This run uses the ASAP7 PDK with modified .lib files. The gates' delay, capacitance and power values were changed, so the results differ from those of the original ASAP7. The other PDK files (.lef, .gds, wire RC) are unchanged.

==> src/rtl/switch_allocator_rr_if.sv <==
// Handshake bundle between input buffers/route calculators, the switch allocator
// and the crossbar of one mesh router.
interface switch_allocator_rr_if #(
    parameter int N  = 5,
    parameter int SW = $clog2(N)
);
    logic [0:N-1]          i_val;
    logic [0:N-1]          i_head;
    logic [0:N-1]          i_tail;
    logic [0:N-1][0:N-1]   i_output_req;
    logic [0:N-1]          i_out_ready;
    logic [0:N-1]          o_in_ack;
    logic [0:N-1]          o_out_val;
    logic [0:N-1][SW-1:0]  o_sel;
    logic [0:N-1]          o_locked;

    modport master (
        output i_val, i_head, i_tail, i_output_req, i_out_ready,
        input  o_in_ack, o_out_val, o_sel, o_locked
    );

    modport slave (
        input  i_val, i_head, i_tail, i_output_req, i_out_ready,
        output o_in_ack, o_out_val, o_sel, o_locked
    );
endinterface

==> src/rtl/switch_allocator_rr.sv <==
// Wormhole switch allocator: per-output round-robin arbitration on head flits,
// with the grant held from head to tail and driving crossbar select / input ack.
module switch_allocator_rr #(
    parameter int N  = 5,
    parameter int SW = $clog2(N)
) (
    input  logic i_clk,
    input  logic i_reset,
    switch_allocator_rr_if.slave bus
);

    logic [0:N-1]         lock_q, lock_d;
    logic [0:N-1][SW-1:0] owner_q, owner_d;
    logic [0:N-1][SW-1:0] ptr_q, ptr_d;
    logic [0:N-1]         mid_pkt_q, mid_pkt_d;

    always_ff @(posedge i_clk) begin
        if (i_reset) begin
            lock_q    <= '0;
            owner_q   <= '0;
            ptr_q     <= '0;
            mid_pkt_q <= '0;
        end else begin
            lock_q    <= lock_d;
            owner_q   <= owner_d;
            ptr_q     <= ptr_d;
            mid_pkt_q <= mid_pkt_d;
        end
    end

    always_comb begin
        logic          found;
        logic [SW-1:0] win;
        int            idx;
        lock_d        = lock_q;
        owner_d       = owner_q;
        ptr_d         = ptr_q;
        bus.o_in_ack  = '0;
        bus.o_out_val = '0;
        bus.o_sel     = '0;
        found         = 1'b0;
        win           = '0;
        idx           = 0;
        for (int j = 0; j < N; j++) begin
            found = 1'b0;
            win   = '0;
            if (lock_q[j]) begin
                bus.o_sel[j] = owner_q[j];
                if (bus.i_val[owner_q[j]] && bus.i_out_ready[j]) begin
                    bus.o_out_val[j]          = 1'b1;
                    bus.o_in_ack[owner_q[j]]  = 1'b1;
                    if (bus.i_tail[owner_q[j]]) begin
                        lock_d[j] = 1'b0;
                    end
                end
            end else begin
                // Scan from the priority pointer, wrapping at N rather than 2^SW.
                for (int k = 0; k < N; k++) begin
                    idx = int'(ptr_q[j]) + k;
                    if (idx >= N) begin
                        idx = idx - N;
                    end
                    if (!found && bus.i_val[idx] && bus.i_head[idx] && bus.i_output_req[idx][j]) begin
                        found = 1'b1;
                        win   = SW'(idx);
                    end
                end
                if (found) begin
                    lock_d[j]  = 1'b1;
                    owner_d[j] = win;
                    ptr_d[j]   = (win == SW'(N - 1)) ? '0 : win + SW'(1);
                end
            end
        end
    end

    // Tracks inputs that have sent a head but not yet their tail.
    always_comb begin
        mid_pkt_d = mid_pkt_q;
        for (int i = 0; i < N; i++) begin
            if (bus.o_in_ack[i]) begin
                mid_pkt_d[i] = ~bus.i_tail[i];
            end
        end
    end

    assign bus.o_locked = lock_q;

    for (genvar g = 0; g < N; g++) begin : g_chk
        a_onehot_req : assert property (@(posedge i_clk) disable iff (i_reset)
            bus.i_val[g] |-> $onehot0(bus.i_output_req[g]));
        a_no_head_mid_pkt : assert property (@(posedge i_clk) disable iff (i_reset)
            !(mid_pkt_q[g] && bus.i_val[g] && bus.i_head[g]));
    end

endmodule

==> src/flat_wrapper.sv <==
// flat-port wrapper written by rule: the top's interface ports become plain ports
module switch_allocator_rr_flat 
#(
    parameter int N  = 5,
    parameter int SW = $clog2(N)
)
  (i_clk, i_reset, bus_i_val, bus_i_head, bus_i_tail, bus_i_output_req, bus_i_out_ready, bus_o_in_ack, bus_o_out_val, bus_o_sel, bus_o_locked);
  switch_allocator_rr_if #(.N(N), .SW(SW)) bus_i ();
  input  logic i_clk;
  input  logic i_reset;
  input wire logic [$bits(bus_i.i_val)-1:0] bus_i_val;
  input wire logic [$bits(bus_i.i_head)-1:0] bus_i_head;
  input wire logic [$bits(bus_i.i_tail)-1:0] bus_i_tail;
  input wire logic [$bits(bus_i.i_output_req)-1:0] bus_i_output_req;
  input wire logic [$bits(bus_i.i_out_ready)-1:0] bus_i_out_ready;
  output wire logic [$bits(bus_i.o_in_ack)-1:0] bus_o_in_ack;
  output wire logic [$bits(bus_i.o_out_val)-1:0] bus_o_out_val;
  output wire logic [$bits(bus_i.o_sel)-1:0] bus_o_sel;
  output wire logic [$bits(bus_i.o_locked)-1:0] bus_o_locked;
  assign bus_i.i_val = bus_i_val;
  assign bus_i.i_head = bus_i_head;
  assign bus_i.i_tail = bus_i_tail;
  assign bus_i.i_output_req = bus_i_output_req;
  assign bus_i.i_out_ready = bus_i_out_ready;
  assign bus_o_in_ack = bus_i.o_in_ack;
  assign bus_o_out_val = bus_i.o_out_val;
  assign bus_o_sel = bus_i.o_sel;
  assign bus_o_locked = bus_i.o_locked;
  switch_allocator_rr #(.N(N), .SW(SW)) u_core (.i_clk(i_clk), .i_reset(i_reset), .bus(bus_i));
endmodule
==> config.mk <==
export PLATFORM = asap7
export DESIGN_NAME = switch_allocator_rr_flat
export DESIGN_NICKNAME = d
export VERILOG_FILES = /design/src/rtl/switch_allocator_rr_if.sv /design/src/rtl/switch_allocator_rr.sv /design/src/flat_wrapper.sv
export SDC_FILE = /design/constraint.sdc
export NUM_CORES = 1
export LEC_CHECK = 0
export ABC_CLOCK_PERIOD_IN_PS = 1170
export BUFFER_PORTS_ARGS = -buffer_cell BUFx3_ASAP7_75t_R
export CAP_MARGIN = 20
export CELL_PAD_IN_SITES_DETAIL_PLACEMENT = 0
export CELL_PAD_IN_SITES_GLOBAL_PLACEMENT = 1
export CORE_ASPECT_RATIO = 1.4
export CORE_UTILIZATION = 45
export CORNER = TC
export CTS_CLUSTER_DIAMETER = 15
export DETAILED_ROUTE_END_ITERATION = 8
export GPL_ROUTABILITY_DRIVEN = 0
export PLACE_DENSITY_LB_ADDON = 0.1
export SLEW_MARGIN = 20
export SYNTH_ARGS = -nofsm -noshare
export SYNTH_HDL_FRONTEND = slang
export SYNTH_SLANG_ARGS = --single-unit
export TC_NLDM_LIB_FILES = /design/modified/asap7sc7p5t_AO_RVT_TT_nldm_211120.lib /design/modified/asap7sc7p5t_INVBUF_RVT_TT_nldm_220122.lib /design/modified/asap7sc7p5t_OA_RVT_TT_nldm_211120.lib /design/modified/asap7sc7p5t_SIMPLE_RVT_TT_nldm_211120.lib /design/modified/asap7sc7p5t_SEQ_RVT_TT_nldm_220123.lib
==> constraint.sdc <==
# times in ps, capacitances in fF
create_clock -name i_clk -period 1170 [get_ports i_clk]
set_clock_uncertainty 15 [all_clocks]
set_input_delay 58.5 -clock i_clk [delete_from_list [all_inputs] [get_ports i_clk]]
set_output_delay 58.5 -clock i_clk [all_outputs]
set_load 2 [all_outputs]
==> asap7_excerpts/config.mk <==
# Excerpt of asap7/config.mk
# The design's config.mk overrides what is set with ?=.
export DONT_USE_CELLS          = *x1p*_ASAP7* *xp*_ASAP7*
export DONT_USE_CELLS          += SDF* ICG*
export MIN_ROUTING_LAYER       ?= M2
export MIN_CLK_ROUTING_LAYER   ?= M4
export MAX_ROUTING_LAYER       ?= M7
==> asap7_excerpts/tech.lef <==
# Excerpt of asap7/lef/asap7_tech_1x_201209.lef
LAYER M1
  TYPE ROUTING ;
  DIRECTION VERTICAL ;
  PITCH 0.036 ;
  WIDTH 0.018 ;
END M1
LAYER M2
  TYPE ROUTING ;
  DIRECTION HORIZONTAL ;
  WIDTH 0.018 ;
  PITCH 0.045 0.036 ;
END M2
LAYER M3
  TYPE ROUTING ;
  DIRECTION VERTICAL ;
  PITCH 0.036 ;
  WIDTH 0.018 ;
END M3
LAYER M4
  TYPE ROUTING ;
  DIRECTION HORIZONTAL ;
  PITCH 0.048 ;
  WIDTH 0.024 ;
END M4
LAYER M5
  TYPE ROUTING ;
  DIRECTION VERTICAL ;
  PITCH 0.048 ;
  WIDTH 0.024 ;
END M5
LAYER M6
  TYPE ROUTING ;
  DIRECTION HORIZONTAL ;
  PITCH 0.064 ;
  WIDTH 0.032 ;
END M6
LAYER M7
  TYPE ROUTING ;
  DIRECTION VERTICAL ;
  PITCH 0.064 ;
  WIDTH 0.032 ;
  TYPE ROUTING ;
  DIRECTION VERTICAL ;
END M7
# Excerpt of asap7/lef/asap7sc7p5t_28_R_1x_220121a.lef
SITE asap7sc7p5t
  CLASS CORE ;
  SIZE 0.054 BY 0.270 ;
END asap7sc7p5t
==> asap7_excerpts/setRC.tcl <==
# Excerpt of asap7/setRC.tcl
# Resistance in kohm and capacitance in fF, per um of wire. Final timing uses extracted values instead.
set_layer_rc -layer M2 -resistance 4.62311E-02 -capacitance 1.84542E-01
set_layer_rc -layer M3 -resistance 3.63251E-02 -capacitance 1.53955E-01
set_layer_rc -layer M4 -resistance 2.03083E-02 -capacitance 1.89434E-01
set_layer_rc -layer M5 -resistance 1.93005E-02 -capacitance 1.71593E-01
set_layer_rc -layer M6 -resistance 1.18619E-02 -capacitance 1.76146E-01
set_layer_rc -layer M7 -resistance 1.25311E-02 -capacitance 1.47030E-01
set_wire_rc -signal -resistance 3.23151E-02 -capacitance 1.73323E-01
set_wire_rc -clock -resistance 5.13971E-02 -capacitance 1.44549E-01
==> asap7_excerpts/modified/cells.lib <==
/* modified .lib: these are not the original PDK's values */
/* An excerpt, not the whole library; the values are the modified ones that the flow read. Cells:
   for some kinds of gate, the type with the most total area after synthesis (run 1). It also covers
   part of the worst setup path after synthesis (run 1). Some of that path's arcs have their delay
   table, with only the index points near the path's slews and loads. Where several tables fit an
   arc's edges, the slowest sets its delay; tables that set no delay on this path are left out. The
   other tables are samples, cut to their first index points. Units and nominal conditions, the same
   in each file, are given once. Other cells, attributes and tables are omitted. */
/* /design/modified/asap7sc7p5t_AO_RVT_TT_nldm_211120.lib (modified) */
library (asap7sc7p5t_AO_RVT_TT_nldm_211120) {
  delay_model : table_lookup;
  capacitive_load_unit (1,ff);
  leakage_power_unit : "1pW";
  time_unit : "1ps";
  voltage_unit : "1V";
  nom_voltage : 0.7;
  lu_table_template (delay_template_7x7_x1) {
    variable_1 : input_net_transition;
    variable_2 : total_output_net_capacitance;
  }
  power_lut_template (power_template_7x7_x1) {
    variable_1 : input_transition_time;
    variable_2 : total_output_net_capacitance;
  }
  cell (AO21x1_ASAP7_75t_R) {
    area : 0.08748;
    leakage_power () {
      value : 69.1598;
    }
    pin (Y) {
      direction : output;
      function : "(A1 * A2) + (B)";
      internal_power () {
        related_pin : "B";
        when : "(!A1 * !A2)";
        rise_power (power_template_7x7_x1) {
          index_1 ("5, 10, 20");
          index_2 ("0.72, 1.44");
          values ( \
            "0.121286, 0.126151", \
            "0.116294, 0.120884", \
            "0.111403, 0.115272" \
          );
        }
      }
    }
    pin (A1) {
      direction : input;
      capacitance : 0.594947;
    }
    pin (A2) {
      direction : input;
      capacitance : 0.609921;
    }
    pin (B) {
      direction : input;
      capacitance : 0.610689;
    }
  }
  cell (AO221x2_ASAP7_75t_R) {
    area : 0.16038;
    pin (Y) {
      direction : output;
      function : "(A1 * A2) + (B1 * B2) + (C)";
      timing () {
        related_pin : "C";
        timing_sense : positive_unate;
        timing_type : combinational;
        when : "(A1 * !A2 * !B1 * !B2)";
        cell_rise (delay_template_7x7_x1) {
          index_1 ("20, 40");
          index_2 ("2.88, 5.76, 11.52");
          values ( \
            "50.6973, 61.3722, 81.4475", \
            "61.6584, 72.3614, 92.4364" \
          );
        }
      }
    }
    pin (A1) {
      direction : input;
      capacitance : 0.504344;
    }
    pin (A2) {
      direction : input;
      capacitance : 0.467733;
    }
    pin (B1) {
      direction : input;
      capacitance : 0.553788;
    }
    pin (B2) {
      direction : input;
      capacitance : 0.518646;
    }
    pin (C) {
      direction : input;
      capacitance : 0.514973;
    }
  }
}
/* /design/modified/asap7sc7p5t_INVBUF_RVT_TT_nldm_220122.lib (modified) */
library (asap7sc7p5t_INVBUF_RVT_TT_nldm_211120) {
  lu_table_template (delay_template_7x7_x1) {
    variable_1 : input_net_transition;
    variable_2 : total_output_net_capacitance;
  }
  cell (BUFx2_ASAP7_75t_R) {
    area : 0.0729;
    leakage_power () {
      value : 121.419;
    }
    pin (Y) {
      direction : output;
      function : "A";
      timing () {
        related_pin : "A";
        timing_sense : positive_unate;
        timing_type : combinational;
        cell_fall (delay_template_7x7_x1) {
          index_1 ("20, 40");
          index_2 ("2.88, 5.76, 11.52, 23.04");
          values ( \
            "37.2785, 44.5015, 58.0967, 84.3124", \
            "46.456, 53.8009, 67.3085, 93.4076" \
          );
        }
      }
    }
    pin (A) {
      direction : input;
      capacitance : 0.662506;
    }
  }
  cell (INVx1_ASAP7_75t_R) {
    area : 0.04374;
    leakage_power () {
      value : 32.7416;
    }
    pin (Y) {
      direction : output;
      function : "!A";
      timing () {
        related_pin : "A";
        timing_sense : negative_unate;
        timing_type : combinational;
        cell_rise (delay_template_7x7_x1) {
          index_1 ("5, 10");
          index_2 ("0.72, 1.44");
          values ( \
            "11.604, 16.5333", \
            "14.6149, 19.5147" \
          );
        }
      }
    }
    pin (A) {
      direction : input;
      capacitance : 0.880298;
    }
  }
}
/* /design/modified/asap7sc7p5t_OA_RVT_TT_nldm_211120.lib (modified) */
library (asap7sc7p5t_OA_RVT_TT_nldm_211120) {
  lu_table_template (delay_template_7x7_x1) {
    variable_1 : input_net_transition;
    variable_2 : total_output_net_capacitance;
  }
  cell (OA211x2_ASAP7_75t_R) {
    area : 0.11664;
    pin (Y) {
      direction : output;
      function : "(A1 * B * C) + (A2 * B * C)";
      timing () {
        related_pin : "A2";
        timing_sense : positive_unate;
        timing_type : combinational;
        cell_rise (delay_template_7x7_x1) {
          index_1 ("20, 40, 80");
          index_2 ("1.44, 2.88");
          values ( \
            "48.8847, 55.68", \
            "58.0414, 64.7456", \
            "70.6986, 77.6239" \
          );
        }
      }
    }
    pin (A1) {
      direction : input;
      capacitance : 0.644281;
    }
    pin (A2) {
      direction : input;
      capacitance : 0.682319;
    }
    pin (B) {
      direction : input;
      capacitance : 0.519832;
    }
    pin (C) {
      direction : input;
      capacitance : 0.533879;
    }
  }
  cell (OA21x2_ASAP7_75t_R) {
    area : 0.10206;
    leakage_power () {
      value : 87.1328;
    }
    pin (Y) {
      direction : output;
      function : "(A1 * B) + (A2 * B)";
    }
    pin (A1) {
      direction : input;
      capacitance : 0.732183;
    }
    pin (A2) {
      direction : input;
      capacitance : 0.772056;
    }
    pin (B) {
      direction : input;
      capacitance : 0.755903;
    }
  }
}
/* /design/modified/asap7sc7p5t_SIMPLE_RVT_TT_nldm_211120.lib (modified) */
library (asap7sc7p5t_SIMPLE_RVT_TT_nldm_211120) {
  lu_table_template (delay_template_7x7_x1) {
    variable_1 : input_net_transition;
    variable_2 : total_output_net_capacitance;
  }
  power_lut_template (power_template_7x7_x1) {
    variable_1 : input_transition_time;
    variable_2 : total_output_net_capacitance;
  }
  cell (AND3x1_ASAP7_75t_R) {
    area : 0.08748;
    leakage_power () {
      value : 72.5472;
    }
    pin (Y) {
      direction : output;
      function : "(A * B * C)";
      internal_power () {
        related_pin : "C";
        rise_power (power_template_7x7_x1) {
          index_1 ("5, 10, 20");
          index_2 ("0.72, 1.44");
          values ( \
            "0.105765, 0.110378", \
            "0.102287, 0.106689", \
            "0.0971594, 0.101153" \
          );
        }
      }
    }
    pin (A) {
      direction : input;
      capacitance : 0.713604;
    }
    pin (B) {
      direction : input;
      capacitance : 0.669148;
    }
    pin (C) {
      direction : input;
      capacitance : 0.668271;
    }
  }
  cell (AND4x1_ASAP7_75t_R) {
    area : 0.10206;
    pin (Y) {
      direction : output;
      function : "(A * B * C * D)";
      timing () {
        related_pin : "A";
        timing_sense : positive_unate;
        timing_type : combinational;
        cell_rise (delay_template_7x7_x1) {
          index_1 ("5, 10, 20");
          index_2 ("0.72, 1.44");
          values ( \
            "43.0584, 49.8027", \
            "44.9039, 51.7059", \
            "49.1763, 55.9134" \
          );
        }
      }
    }
    pin (A) {
      direction : input;
      capacitance : 0.71949;
    }
    pin (B) {
      direction : input;
      capacitance : 0.66855;
    }
    pin (C) {
      direction : input;
      capacitance : 0.664658;
    }
    pin (D) {
      direction : input;
      capacitance : 0.687013;
    }
  }
  cell (MAJx2_ASAP7_75t_R) {
    area : 0.13122;
    leakage_power () {
      value : 178.943;
    }
    pin (Y) {
      direction : output;
      function : "(A * B) + (A * C) + (B * C)";
      timing () {
        related_pin : "A";
        timing_sense : positive_unate;
        timing_type : combinational;
        cell_rise (delay_template_7x7_x1) {
          index_1 ("5, 10, 20");
          index_2 ("1.44, 2.88");
          values ( \
            "20.28, 23.8787", \
            "21.6605, 25.252", \
            "24.6877, 28.2651" \
          );
        }
      }
    }
    pin (A) {
      direction : input;
      capacitance : 0.866546;
    }
    pin (B) {
      direction : input;
      capacitance : 1.63518;
    }
    pin (C) {
      direction : input;
      capacitance : 1.39056;
    }
  }
  cell (NAND2x1_ASAP7_75t_R) {
    area : 0.08748;
    leakage_power () {
      value : 52.0042;
    }
    pin (Y) {
      direction : output;
      function : "(!A) + (!B)";
      timing () {
        related_pin : "B";
        timing_sense : negative_unate;
        timing_type : combinational;
        cell_fall (delay_template_7x7_x1) {
          index_1 ("20, 40");
          index_2 ("2.88, 5.76, 11.52");
          values ( \
            "31.055, 45.4748, 74.1622", \
            "40.5424, 57.3207, 86.3363" \
          );
        }
      }
    }
    pin (A) {
      direction : input;
      capacitance : 1.37635;
    }
    pin (B) {
      direction : input;
      capacitance : 1.37656;
    }
  }
  cell (NOR2x1_ASAP7_75t_R) {
    area : 0.08748;
    leakage_power () {
      value : 77.139;
    }
    pin (Y) {
      direction : output;
      function : "(!A * !B)";
    }
    pin (A) {
      direction : input;
      capacitance : 1.15156;
    }
    pin (B) {
      direction : input;
      capacitance : 1.16976;
    }
  }
  cell (NOR3x1_ASAP7_75t_R) {
    area : 0.16038;
    pin (Y) {
      direction : output;
      function : "(!A * !B * !C)";
      timing () {
        related_pin : "A";
        timing_sense : negative_unate;
        timing_type : combinational;
        cell_rise (delay_template_7x7_x1) {
          index_1 ("20, 40");
          index_2 ("1.44, 2.88, 5.76, 11.52");
          values ( \
            "26.4653, 35.7794, 54.2921, 90.8093", \
            "33.0277, 44.9066, 64.0468, 100.805" \
          );
        }
      }
    }
    pin (A) {
      direction : input;
      capacitance : 1.51322;
    }
    pin (B) {
      direction : input;
      capacitance : 1.46994;
    }
    pin (C) {
      direction : input;
      capacitance : 1.42048;
    }
  }
  cell (OR3x1_ASAP7_75t_R) {
    area : 0.08748;
    leakage_power () {
      value : 56.3083;
    }
    pin (Y) {
      direction : output;
      function : "(A) + (B) + (C)";
      timing () {
        related_pin : "A";
        timing_sense : positive_unate;
        timing_type : combinational;
        cell_rise (delay_template_7x7_x1) {
          index_1 ("5, 10");
          index_2 ("0.72, 1.44");
          values ( \
            "12.7725, 15.7104", \
            "14.3812, 17.3135" \
          );
        }
      }
    }
    pin (A) {
      direction : input;
      capacitance : 0.579679;
    }
    pin (B) {
      direction : input;
      capacitance : 0.542001;
    }
    pin (C) {
      direction : input;
      capacitance : 0.542281;
    }
  }
  cell (XNOR2x1_ASAP7_75t_R) {
    area : 0.17496;
    pin (Y) {
      direction : output;
      function : "(A * B) + (!A * !B)";
      timing () {
        related_pin : "B";
        timing_sense : positive_unate;
        timing_type : combinational;
        when : "A";
        cell_rise (delay_template_7x7_x1) {
          index_1 ("20, 40");
          index_2 ("0.72, 1.44");
          values ( \
            "32.1886, 35.0491", \
            "37.4519, 40.4378" \
          );
        }
      }
    }
    pin (A) {
      direction : input;
      capacitance : 1.91465;
    }
    pin (B) {
      direction : input;
      capacitance : 1.9106;
    }
  }
  cell (XNOR2x2_ASAP7_75t_R) {
    area : 0.16038;
    leakage_power () {
      value : 163.211;
    }
    pin (Y) {
      direction : output;
      function : "(A * B) + (!A * !B)";
    }
    pin (A) {
      direction : input;
      capacitance : 1.22555;
    }
    pin (B) {
      direction : input;
      capacitance : 1.18484;
    }
  }
}
/* /design/modified/asap7sc7p5t_SEQ_RVT_TT_nldm_220123.lib (modified) */
library (asap7sc7p5t_SEQ_RVT_TT_nldm_220123) {
  lu_table_template (delay_template_7x7) {
    variable_1 : input_net_transition;
    variable_2 : total_output_net_capacitance;
  }
  power_lut_template (passive_power_template_7x1) {
    variable_1 : input_transition_time;
  }
  cell (DFFHQNx1_ASAP7_75t_R) {
    area : 0.2916;
    leakage_power () {
      value : 112.571;
    }
    pin (QN) {
      direction : output;
      function : "IQN";
      timing () {
        related_pin : "CLK";
        timing_sense : non_unate;
        timing_type : rising_edge;
        cell_rise (delay_template_7x7) {
          index_1 ("5, 10, 20");
          index_2 ("5.76, 11.52, 23.04");
          values ( \
            "75.1926, 99.5363, 146.558", \
            "76.9756, 101.319, 148.336", \
            "80.3333, 104.677, 151.698" \
          );
        }
      }
    }
    pin (CLK) {
      direction : input;
      capacitance : 0.645641;
      internal_power () {
        when : "(!D * !QN)";
        fall_power (passive_power_template_7x1) {
          index_1 ("5, 10, 20");
          values ( \
            "0.4935, 0.490548, 0.485475" \
          );
        }
      }
    }
    pin (D) {
      direction : input;
      capacitance : 0.759998;
    }
    ff (IQN,IQNN) {
      clocked_on : "CLK";
      next_state : "!D";
    }
  }
}
# results with the modified .lib
Yosys cells after proc, flatten, opt, wreduce, memory -nomap -nowiden:

Index checks and enable logic that the tools add are counted.

* add/sub/neg operators: 50
* order comparisons: 60
* eq/ne operators: 5
* multiplexer cells: 445
* bitwise logic cells: 39
* reduce and logical (&&, ||, !) cells: 105

Operator list (count)
* 32-bit 2-to-1 mux: 50
* 32-bit by 4-bit >= comparator with 1-bit output (second input constant): 45
* 32-bit inverter: 25
* 32-bit by 4-bit subtractor with 32-bit output (second input constant): 20
* 5-bit binary-select mux with 3-bit select: 25
* 1-bit 2-to-1 mux: 215
* 1-bit binary-select mux with 3-bit select: 60
* 3-bit 2-to-1 mux: 50
* 5-bit 2-to-1 mux: 20
* 1-bit logical AND: 80
* 3-bit by 2-bit adder with 4-bit output (second input constant): 10
* 4-bit 2-to-1 mux: 10
* 3-bit by 1-bit adder with 4-bit output (second input constant): 5
* 3-bit by 3-bit adder with 4-bit output (second input constant): 5
* 4-bit >= comparator (second input constant): 5
* 1-bit zero test: 20
* 4-bit by 1-bit less-than comparator with 1-bit output (second input constant): 5
* 2-bit 2-to-1 mux: 10
* 3-bit inverter with 4-bit output: 5
* 5-bit bitwise OR: 4
* 3-bit by 3-bit subtractor with 4-bit output (second input constant): 5
* 3-bit by 1-bit adder with 3-bit output (second input constant): 5
* 1-bit demux with 3-bit select: 5
* 3-bit equality test (second input constant): 5
* 3 further kinds: 15

* register bits: 35
* output and inout bits: 30
* logic and storage cells: 715

Logic depth before layout (Yosys ltp):

Gate-level depths: netlist (run 1).

* word-level depth: 37
* mapped depth: 13
* gate-level depth less buffers: 10

Least setup slack after synthesis (run 1):

Ideal clock, no wire load.

* path kind: register -> register
* from: register u_core.ptr_q[5] (netlist bit)
* to: register u_core.ptr_q[4] (netlist bit)
* library setup time: 22.3 ps
* arrival time: 677.2 ps
* required time: 1132.7 ps
* path slack: 455.5 ps
* stages on the path, launching flop included: 12
* period minus slack after synthesis: 714.5 ps
* cell sequence: DFFHQNx1 -> BUFx4f -> NAND2x1 -> AO32x1 -> OA211x2 -> BUFx2 -> NOR3x1 -> AO211x2 -> AND4x1 -> AO221x2 -> XNOR2x1 -> OA211x2

* word-level cells in the longest chain between the ends: 37
* elaborated cells between the ends (all ways): 112
* classes of those cells: add/sub (10); order compare (5); eq/ne (1); mux (72); bitwise (5); reduce/logical (19)

Ends and longest elaborated chain
* start, declared: line switch_allocator_rr.sv:14 `logic [0:N-1][SW-1:0] ptr_q, ptr_d;`
* start signal, assigned: line switch_allocator_rr.sv:26 `ptr_q <= ptr_d;`
* branches (longest 37 deep; another with 32-bit by 4-bit subtractor with 32-bit output)

Parallel ways; which one is timed is not known. The select of a mux whose other input is x is not followed.
A chain may end at the register's enable or synchronous reset.

Worst setup path after layout (run 1):

* from: register u_core.ptr_q[14] (netlist bit)
* to: register u_core.ptr_q[14] (netlist bit)

The elaborated chain is that of the path after synthesis.

Cells and area after synthesis (run 1), for the excerpt's cell types:

Instances and area
* AO21x1: count 118, area of all instances 10.323 um2
* DFFHQNx1: count 35, area of all instances 10.206 um2
* AND3x1: count 97, area of all instances 8.486 um2
* NAND2x1: count 74, area of all instances 6.474 um2
* OA21x2: count 53, area of all instances 5.409 um2
* BUFx2: count 66, area of all instances 4.811 um2
* OR3x1: count 52, area of all instances 4.549 um2
* OA211x2: count 34, area of all instances 3.966 um2
* NOR2x1: count 43, area of all instances 3.762 um2
* AND4x1: count 26, area of all instances 2.654 um2
* INVx1: count 55, area of all instances 2.406 um2
* XNOR2x2: count 11, area of all instances 1.764 um2
* NOR3x1: count 6, area of all instances 0.962 um2
* XNOR2x1: count 2, area of all instances 0.350 um2
* AO221x2: count 1, area of all instances 0.160 um2
* MAJx2: count 1, area of all instances 0.131 um2
* other types (36): count 350, area of all instances 41.903 um2
* all cells: count 1024, area of all instances 108.315 um2

Cell delays on the worst setup path before layout (run 1):

Ideal clock, no wire load.

* path kind: register -> register
* launch clock arrival: 0.0 ps

Arcs
* DFFHQNx1: pins CLK to QN, edge in and out rise to rise, input transition 0.0 ps, output load 6.44 fF, cell delay 76.3 ps, output arrival 76.3 ps
* BUFx4f: pins A to Y, edge in and out rise to rise, input transition 68.4 ps, output load 10.08 fF, cell delay 55.0 ps, output arrival 131.2 ps
* NAND2x1: pins B to Y, edge in and out rise to fall, input transition 38.0 ps, output load 5.26 fF, cell delay 53.3 ps, output arrival 184.5 ps
* AO32x1: pins A2 to Y, edge in and out fall to fall, input transition 70.2 ps, output load 0.51 fF, cell delay 71.9 ps, output arrival 256.4 ps
* OA211x2: pins B to Y, edge in and out fall to fall, input transition 19.6 ps, output load 0.66 fF, cell delay 61.7 ps, output arrival 318.1 ps
* BUFx2: pins A to Y, edge in and out fall to fall, input transition 21.1 ps, output load 5.79 fF, cell delay 45.1 ps, output arrival 363.2 ps
* NOR3x1: pins A to Y, edge in and out fall to rise, input transition 33.2 ps, output load 3.18 fF, cell delay 43.8 ps, output arrival 407.0 ps
* AO211x2: pins B to Y, edge in and out rise to rise, input transition 68.1 ps, output load 0.72 fF, cell delay 67.6 ps, output arrival 474.6 ps
* AND4x1: pins A to Y, edge in and out rise to rise, input transition 18.8 ps, output load 1.44 fF, cell delay 55.4 ps, output arrival 529.9 ps
* AO221x2: pins C to Y, edge in and out rise to rise, input transition 34.2 ps, output load 3.11 fF, cell delay 59.4 ps, output arrival 589.3 ps
* XNOR2x1: pins B to Y, edge in and out rise to rise, input transition 38.9 ps, output load 0.68 fF, cell delay 37.0 ps, output arrival 626.3 ps
* OA211x2: pins A2 to Y, edge in and out rise to rise, input transition 31.4 ps, output load 0.76 fF, cell delay 50.9 ps, output arrival 677.2 ps

* arrival time: 677.2 ps
* required time: 1132.7 ps
* path slack: 455.5 ps

# results with the modified .lib
==> results of run 1 <==
final cells by class:
| cell class | instances | area share |
|---|---|---|
| multi-input combinational | 834 | 0.773 |
| sequential | 35 | 0.0897 |
| timing repair buffer | 92 | 0.0707 |
| tap | 134 | 0.0343 |
| inverter | 64 | 0.0260 |
| clock buffer | 6 | 0.00551 |
| clock inverter | 2 | 0.00115 |
registers in the layout (all words and copies together) (netlist names):
name                 cells
u_core.bus.o_locked      5
u_core.owner_q          15
u_core.ptr_q            15
final timing paths:
path                                        from  cells past startpoint                              end
setup / recovery   u_core.ptr_q[14]$_SDFFE_PP0P_                     10    u_core.ptr_q[14]$_SDFFE_PP0P_
hold / removal                           i_reset                      2  u_core.owner_q[11]$_SDFFE_PP0P_
setup reg to reg   u_core.ptr_q[14]$_SDFFE_PP0P_                     10    u_core.ptr_q[14]$_SDFFE_PP0P_
hold reg to reg   u_core.owner_q[8]$_SDFFE_PP0P_                      1   u_core.owner_q[8]$_SDFFE_PP0P_
through the flow:
| stage | setup WS [ps] | std cells | total power [mW] | area [um2] | hold WS [ps] |
|---|---|---|---|---|---|
| final | 264 | 1167 | 0.784 | 114 | 25.9 |
| after floorplan | 456 | 1024 | 0.701 | 108 | 80.2 |
| after global placement | 288 | 1159 | 0.749 | 113 | 91.6 |
| after CTS | 278 | 1167 | 0.781 | 114 | 24.6 |
| after detailed placement | 282 | 1159 | 0.750 | 113 | 91.3 |
| after global routing | 242 | 1167 | 0.812 | 114 | 27.2 |
metal layers:
metal,vias up,wire (um)
M1,3807,-
M2,5423,1090
M3,549,1570
M4,50,248
M5,0,61
M6,0,0
M7,-,0
cell families after synthesis:
kind of cell / count (synthesis)
AOI/OAI and AO/OA: 372
xor gates and xnor gates: 17
adders and majority gates: 1
buffers and inverters: 155
DFF: 35
and+or+nand+nor: 444
worst max-delay path, delay by kind of cell, from the launching register on:
family	cells	cell delay, ps
buffers and inverters	2	181
AND/OR/NAND/NOR	3	245
flip-flops	1	121
AO/OA/AOI/OAI	5	328
cell usage in the layout, fill, tap and decap left out, drive strengths merged, types with 8 or more instances in the layout:
cell    instances
AND2           97
AND3          101
AND4           26
AO21          119
AO22           16
AO221          25
AO31            9
AO32           25
AOI21          26
AOI211         14
BUF            98
DFFHQN         35
INV            66
NAND2          76
NOR2           43
OA21           53
OA211          34
OA22            8
OAI21          11
OR2            17
OR3            52
OR4            15
XNOR2          13
power breakdown:
group          internal, mW  switching, mW  total [mW]  leakage [nW]
combinational         0.333          0.331       0.663          59.9
clock                0.0151         0.0168      0.0319         0.734
sequential           0.0520         0.0366      0.0886          3.86
total                 0.400          0.384       0.784          64.5
==> results.md, run 1 <==
* Outcome: complete, no violations
* Post-CTS Setup Repair Bufs at 0
* Count leader, synth: AO21x1
* Vias in the first global route at 8853
* Worst R2R Setup Slack at 264 ps
* Slew HR at 0.266
* Clock Latency Late Sink at 86 ps
* DR vias at 9829
* Pin count of the biggest net entering global routing at 29
* CP arrival at 965 ps
* Yosys top cell by area: AO21x1
* Post-synth cell types at 52
* CTS H-tree lvls at 2
* PortBufs at 76
* Seq/Total Area, Yosys at 0.0942
* Average routed wire per standard cell at 2.55 um
* Total gr overflow at 0
* Clock buffer depth at 2
* # hold bufs at CTS at 0
* GR Util All Layers at 0.113
* Largest family of logic cells by synthesized area: compound AO/OA/AOI/OAI gates
* Avg Cell Area, Syn at 0.106 um2
* Top cell type's share of synthesized area at 0.0953
* Final #Nets at 1079
* M4 Usage GRT at 0.0211
* Most used DFF post-synth: DFFHQNx1
* Critical Path Sink Type: flop
* Max-Cap Viols at 0
* XOR/XNOR share of the synthesized area at 0.0254
* Initial Util at 0.458
* Fmax at 1100 MHz
* Post_cts resized at 0
* Commonest cells in the netlist: 118 x AO21x1, 97 x AND3x1, 96 x AND2x2, 74 x NAND2x1, 66 x BUFx2
* TritonCTS clock tree: done
* Layout area overhead at 5.03%
* CTS clk-pin slew, worst paths at 40 ps
* Cell Pwr Density at 6890 mW/mm2
* RSZ-0062 raised after global routing: no
* DRC at 0
* Routed WL at 2980 um
* Layout filler cell count at 1380
* Compound-gate portion of the synthesized area at 0.407
* Tmin final at 906 ps
* Clock Tree Root: BUFx4
* Leak at 64.5 nW
* CP cell instances: INVx2 > AND3x1 > AO21x1 > AO22x1 > AOI211x1 > AND3x1 > AO21x1 > INVx1 > AND3x1 > OA21x2
* FF/Latch Area at 10.2 um2
* Startpoint Class: flop
* Clock sink total at 35
* DR iter-0 viols at 286
* Final ANT Viol Nets at 0
* First-pass DRT Iterations at 4
* VDD IR max at 0.00116 V
* Async SR Flop Fraction at 0
* Crit Path Max Fanout at 16
* Final worst-path cycle share at 0.774
* Yosys reg bits at 35
* Chip width at 15.1 um
* Synthesized area at 108 um2
* Share of cells above drive strength 1 at 0.358
* Io pins at 77
* TNS Setup at 0 ps
* Kind of critical path: reg2reg
* HPWL Detailed at 2160 um
* Num rows at 67
* Slowest cell delay on critical path at 121 ps
* Worst path slowest cell: DFFHQNx1
* GR Util M3 at 0.252
* Die Ht at 20.4 um
* Final Hold Vio Count at 0
* First-pass GRT wire length at 4560 um
* Via/cell ratio at 8.42
* Simple-Gate Fraction of Synth Area at 0.377
* Critical Path RT at 1229 ps
* Core Footprint at 236 um2
* M2 usage at 0.249
* Final core utilization at 0.481
* Yosys Warn Count at 1
* Cells after synthesis at 1024
* Die area at 308 um2
* Antenna diodes at 0
* Adder-Cell Fraction of Synth Area at 0.00121
* Most used cell, CP: AND3x1
* Fin. max-slew vios at 0
* Syn_nets at 1071
* Layer with the highest usage: M3
* # setup viols final at 0
* Area of the multi-input gates at 87.9 um2
* Least-Margin Pin Slew at 235 ps
* Hold Path Class: in2reg
* Number of CTS-inserted buffers at 5
* Top post-synthesis cells by area: AO21x1 9.5%, DFFHQNx1 9.4%, AND3x1 7.8%
(Power assumes the default switching activity.)
==> inputs of run 2 (changes only) <==
ABC_CLOCK_PERIOD_IN_PS = 880   (was 1170)
clock period = 880 ps   (was 1170 ps; I/O delays follow)
# results with the modified .lib
==> run 2 against run 1 <==
  * Sequential power up 37%
  * Final cell count up 1.0%
  * Total power up 34%
  * Critical path depth unchanged
  * Register-to-register slack worse by 220 ps
==> results.md, run 2 (same netlist as run 1, synthesis figures left out) <==
* DR iter-0 viols at 399 (+40%)
* Max-Cap Viols at 0 (unchanged)
* # setup viols final at 0 (unchanged)
* Worst r2r src: u_core.ptr_q[3]$_SDFFE_PP0P_
* CTS H-tree lvls at 2 (unchanged)
* Critical Path RT at 936 ps (-294 ps)
* DR vias at 9843 (+0.14%)
* CTS clk-pin slew, worst paths at 45 ps (+6 ps)
* Crit Path Max Fanout at 13 (-3)
* WL M3 at 1600 um (+1.5%)
* M2 WL at 1130 um (+3.4%)
* Slew HR at 0.254 (-0.0122)
* Fin. max-slew vios at 0 (unchanged)
* Chip width at 15.1 um (unchanged)
* Final Hold Vio Count at 0 (unchanged)
* CP arrival at 896 ps (-69 ps)
* PortBufs at 76 (unchanged)
* Final ANT Viol Nets at 0 (unchanged)
* Finished Layout Cells at 1179 (+1.0%)
* Design area at 115 um2 (+0.97%)
* Least-Margin Pin Slew at 239 ps (+3.89 ps)
* Kind of critical path: reg2reg
* Fmax at 1190 MHz (+7.8%)
* DRC at 0 (unchanged)
* Share of cells above drive strength 1 at 0.367 (+0.00833)
* Post-Place Cells at 1171 (+1.0%)
* Uppermost layer routed: M5
* Critical Path Sink Type: flop
* RSZ-0062 raised after global routing: no
* Clock buffer depth at 2 (unchanged)
* Core Footprint at 236 um2 (unchanged)
* Post-CTS Setup Repair Bufs at 0 (unchanged)
* Initial Util at 0.458 (unchanged)
* Leak at 66.1 nW (+2.4%)
* GR Util All Layers at 0.114 (+0.000895)
* Most frequent cells in the layout: 117 x AO21x1, 103 x BUFx3, 97 x AND3x1
* Average routed wire per standard cell at 2.53 um (-0.88%)
* Outcome: complete, no violations
* Final #Nets at 1091 (+1.1%)
* Worst setup path startpoint: u_core.ptr_q[3]$_SDFFE_PP0P_
* First-pass DRT Iterations at 4 (unchanged)
* Hold Path Class: in2reg
* Clock Tree Root: BUFx4
* Final hold slack at 10.4 ps (-15.6 ps)
* Via/cell ratio at 8.35 (-0.88%)
* Placed inst area at 114 um2 (+0.98%)
* Most common cell after layout, fill and taps aside: AO21x1
* TNS Setup at 0 ps (unchanged)
* Number of CTS-inserted buffers at 5 (unchanged)
* Final worst-path cycle share at 0.955 (+0.181)
* Startpoint Class: flop
* Io pins at 77 (unchanged)
* Cell Pwr Density at 9170 mW/mm2 (+33%)
* Vias in the first global route at 8830 (-0.26%)
* Layout area overhead at 6.06%
* Clock sink total at 35 (unchanged)
* TritonCTS clock tree: done
* WL M4 at 209 um (-16%)
* VDD IR max at 0.00157 V (+36%)
* First-pass GRT wire length at 4560 um (unchanged)
* Min-delay src: i_reset
* Clock Latency Late Sink at 89 ps (+3 ps)
* Die area at 308 um2 (unchanged)
* Total gr overflow at 0 (unchanged)
* Routed WL at 2980 um (+0.13%)
* Antenna diodes at 0 (unchanged)
* Pin count of the biggest net entering global routing at 29 (unchanged)
* Layout filler cell count at 1372 (-0.58%)
* Num rows at 67 (unchanged)
* HPWL Detailed at 2230 um (+3.3%)
* Tmin final at 840 ps (-65.2 ps)
* Die Ht at 20.4 um (unchanged)
run 2: critical path, stage by stage (launching register included):
cell      delay, ps
DFFHQNx1        122
INVx4            73
NAND2x1         110
AOI21x1          43
OA33x2          104
NAND2x1          52
NOR3x1           58
OA211x2         105
NOR3x2           38
XNOR2x1          42
OA211x2          51
run 2: final timing paths:
path	slack, ps	endpoint	cells past startpoint
setup / recovery	40	u_core.ptr_q[4]$_SDFFE_PP0P_	10
setup reg to reg	40	u_core.ptr_q[4]$_SDFFE_PP0P_	10
hold reg to reg	91	u_core.owner_q[8]$_SDFFE_PP0P_	1
hold / removal	10	u_core.bus.o_locked[3]$_SDFF_PP0_	2
run 2: timing repair:
| item | in CTS | in global routing |
|---|---|---|
| gates resized for setup | 0 | 1 |
| hold buffers | 0 | 0 |
| setup endpoints to repair | 0 | 1 |
| endpoints found under the hold margin | 0 | 0 |
run 2: per-stage QoR:
stage          worst slack (ps)   util  power [mW]
2_1_floorplan               166      -       0.932
3_3_place_gp               49.0  0.483        1.01
3_5_place_dp               40.2  0.483        1.01
4_1_cts                    28.3  0.486        1.05
5_1_grt                    17.2  0.486        1.09
6_report                   39.5  0.486        1.05
run 2: per-layer routing:
layer	vias to the layer above	global-route usage
M1	3830	-
M2	5476	0.255
M3	503	0.260
M4	34	0.0132
M5	0	0.0153
M6	0	0
M7	-	0
run 2: layout make-up:
class	instances	area, um2	area share
Timing Repair Buffer	104	9.16	0.0797
Multi-Input combinational cell	834	87.9	0.765
Clock buffer	5	0.510	0.00444
Tap cell	134	3.91	0.0340
Clock inverter	3	0.233	0.00203
Sequential cell	35	10.2	0.0888
Inverter	64	2.96	0.0258
run 2: power breakdown:
part | total, mW | switching [mW] | internal, mW
registers | 0.121 | 0.0516 | 0.0692
clock network | 0.0418 | 0.0242 | 0.0177
logic | 0.891 | 0.439 | 0.452
total | 1.05 | 0.515 | 0.538
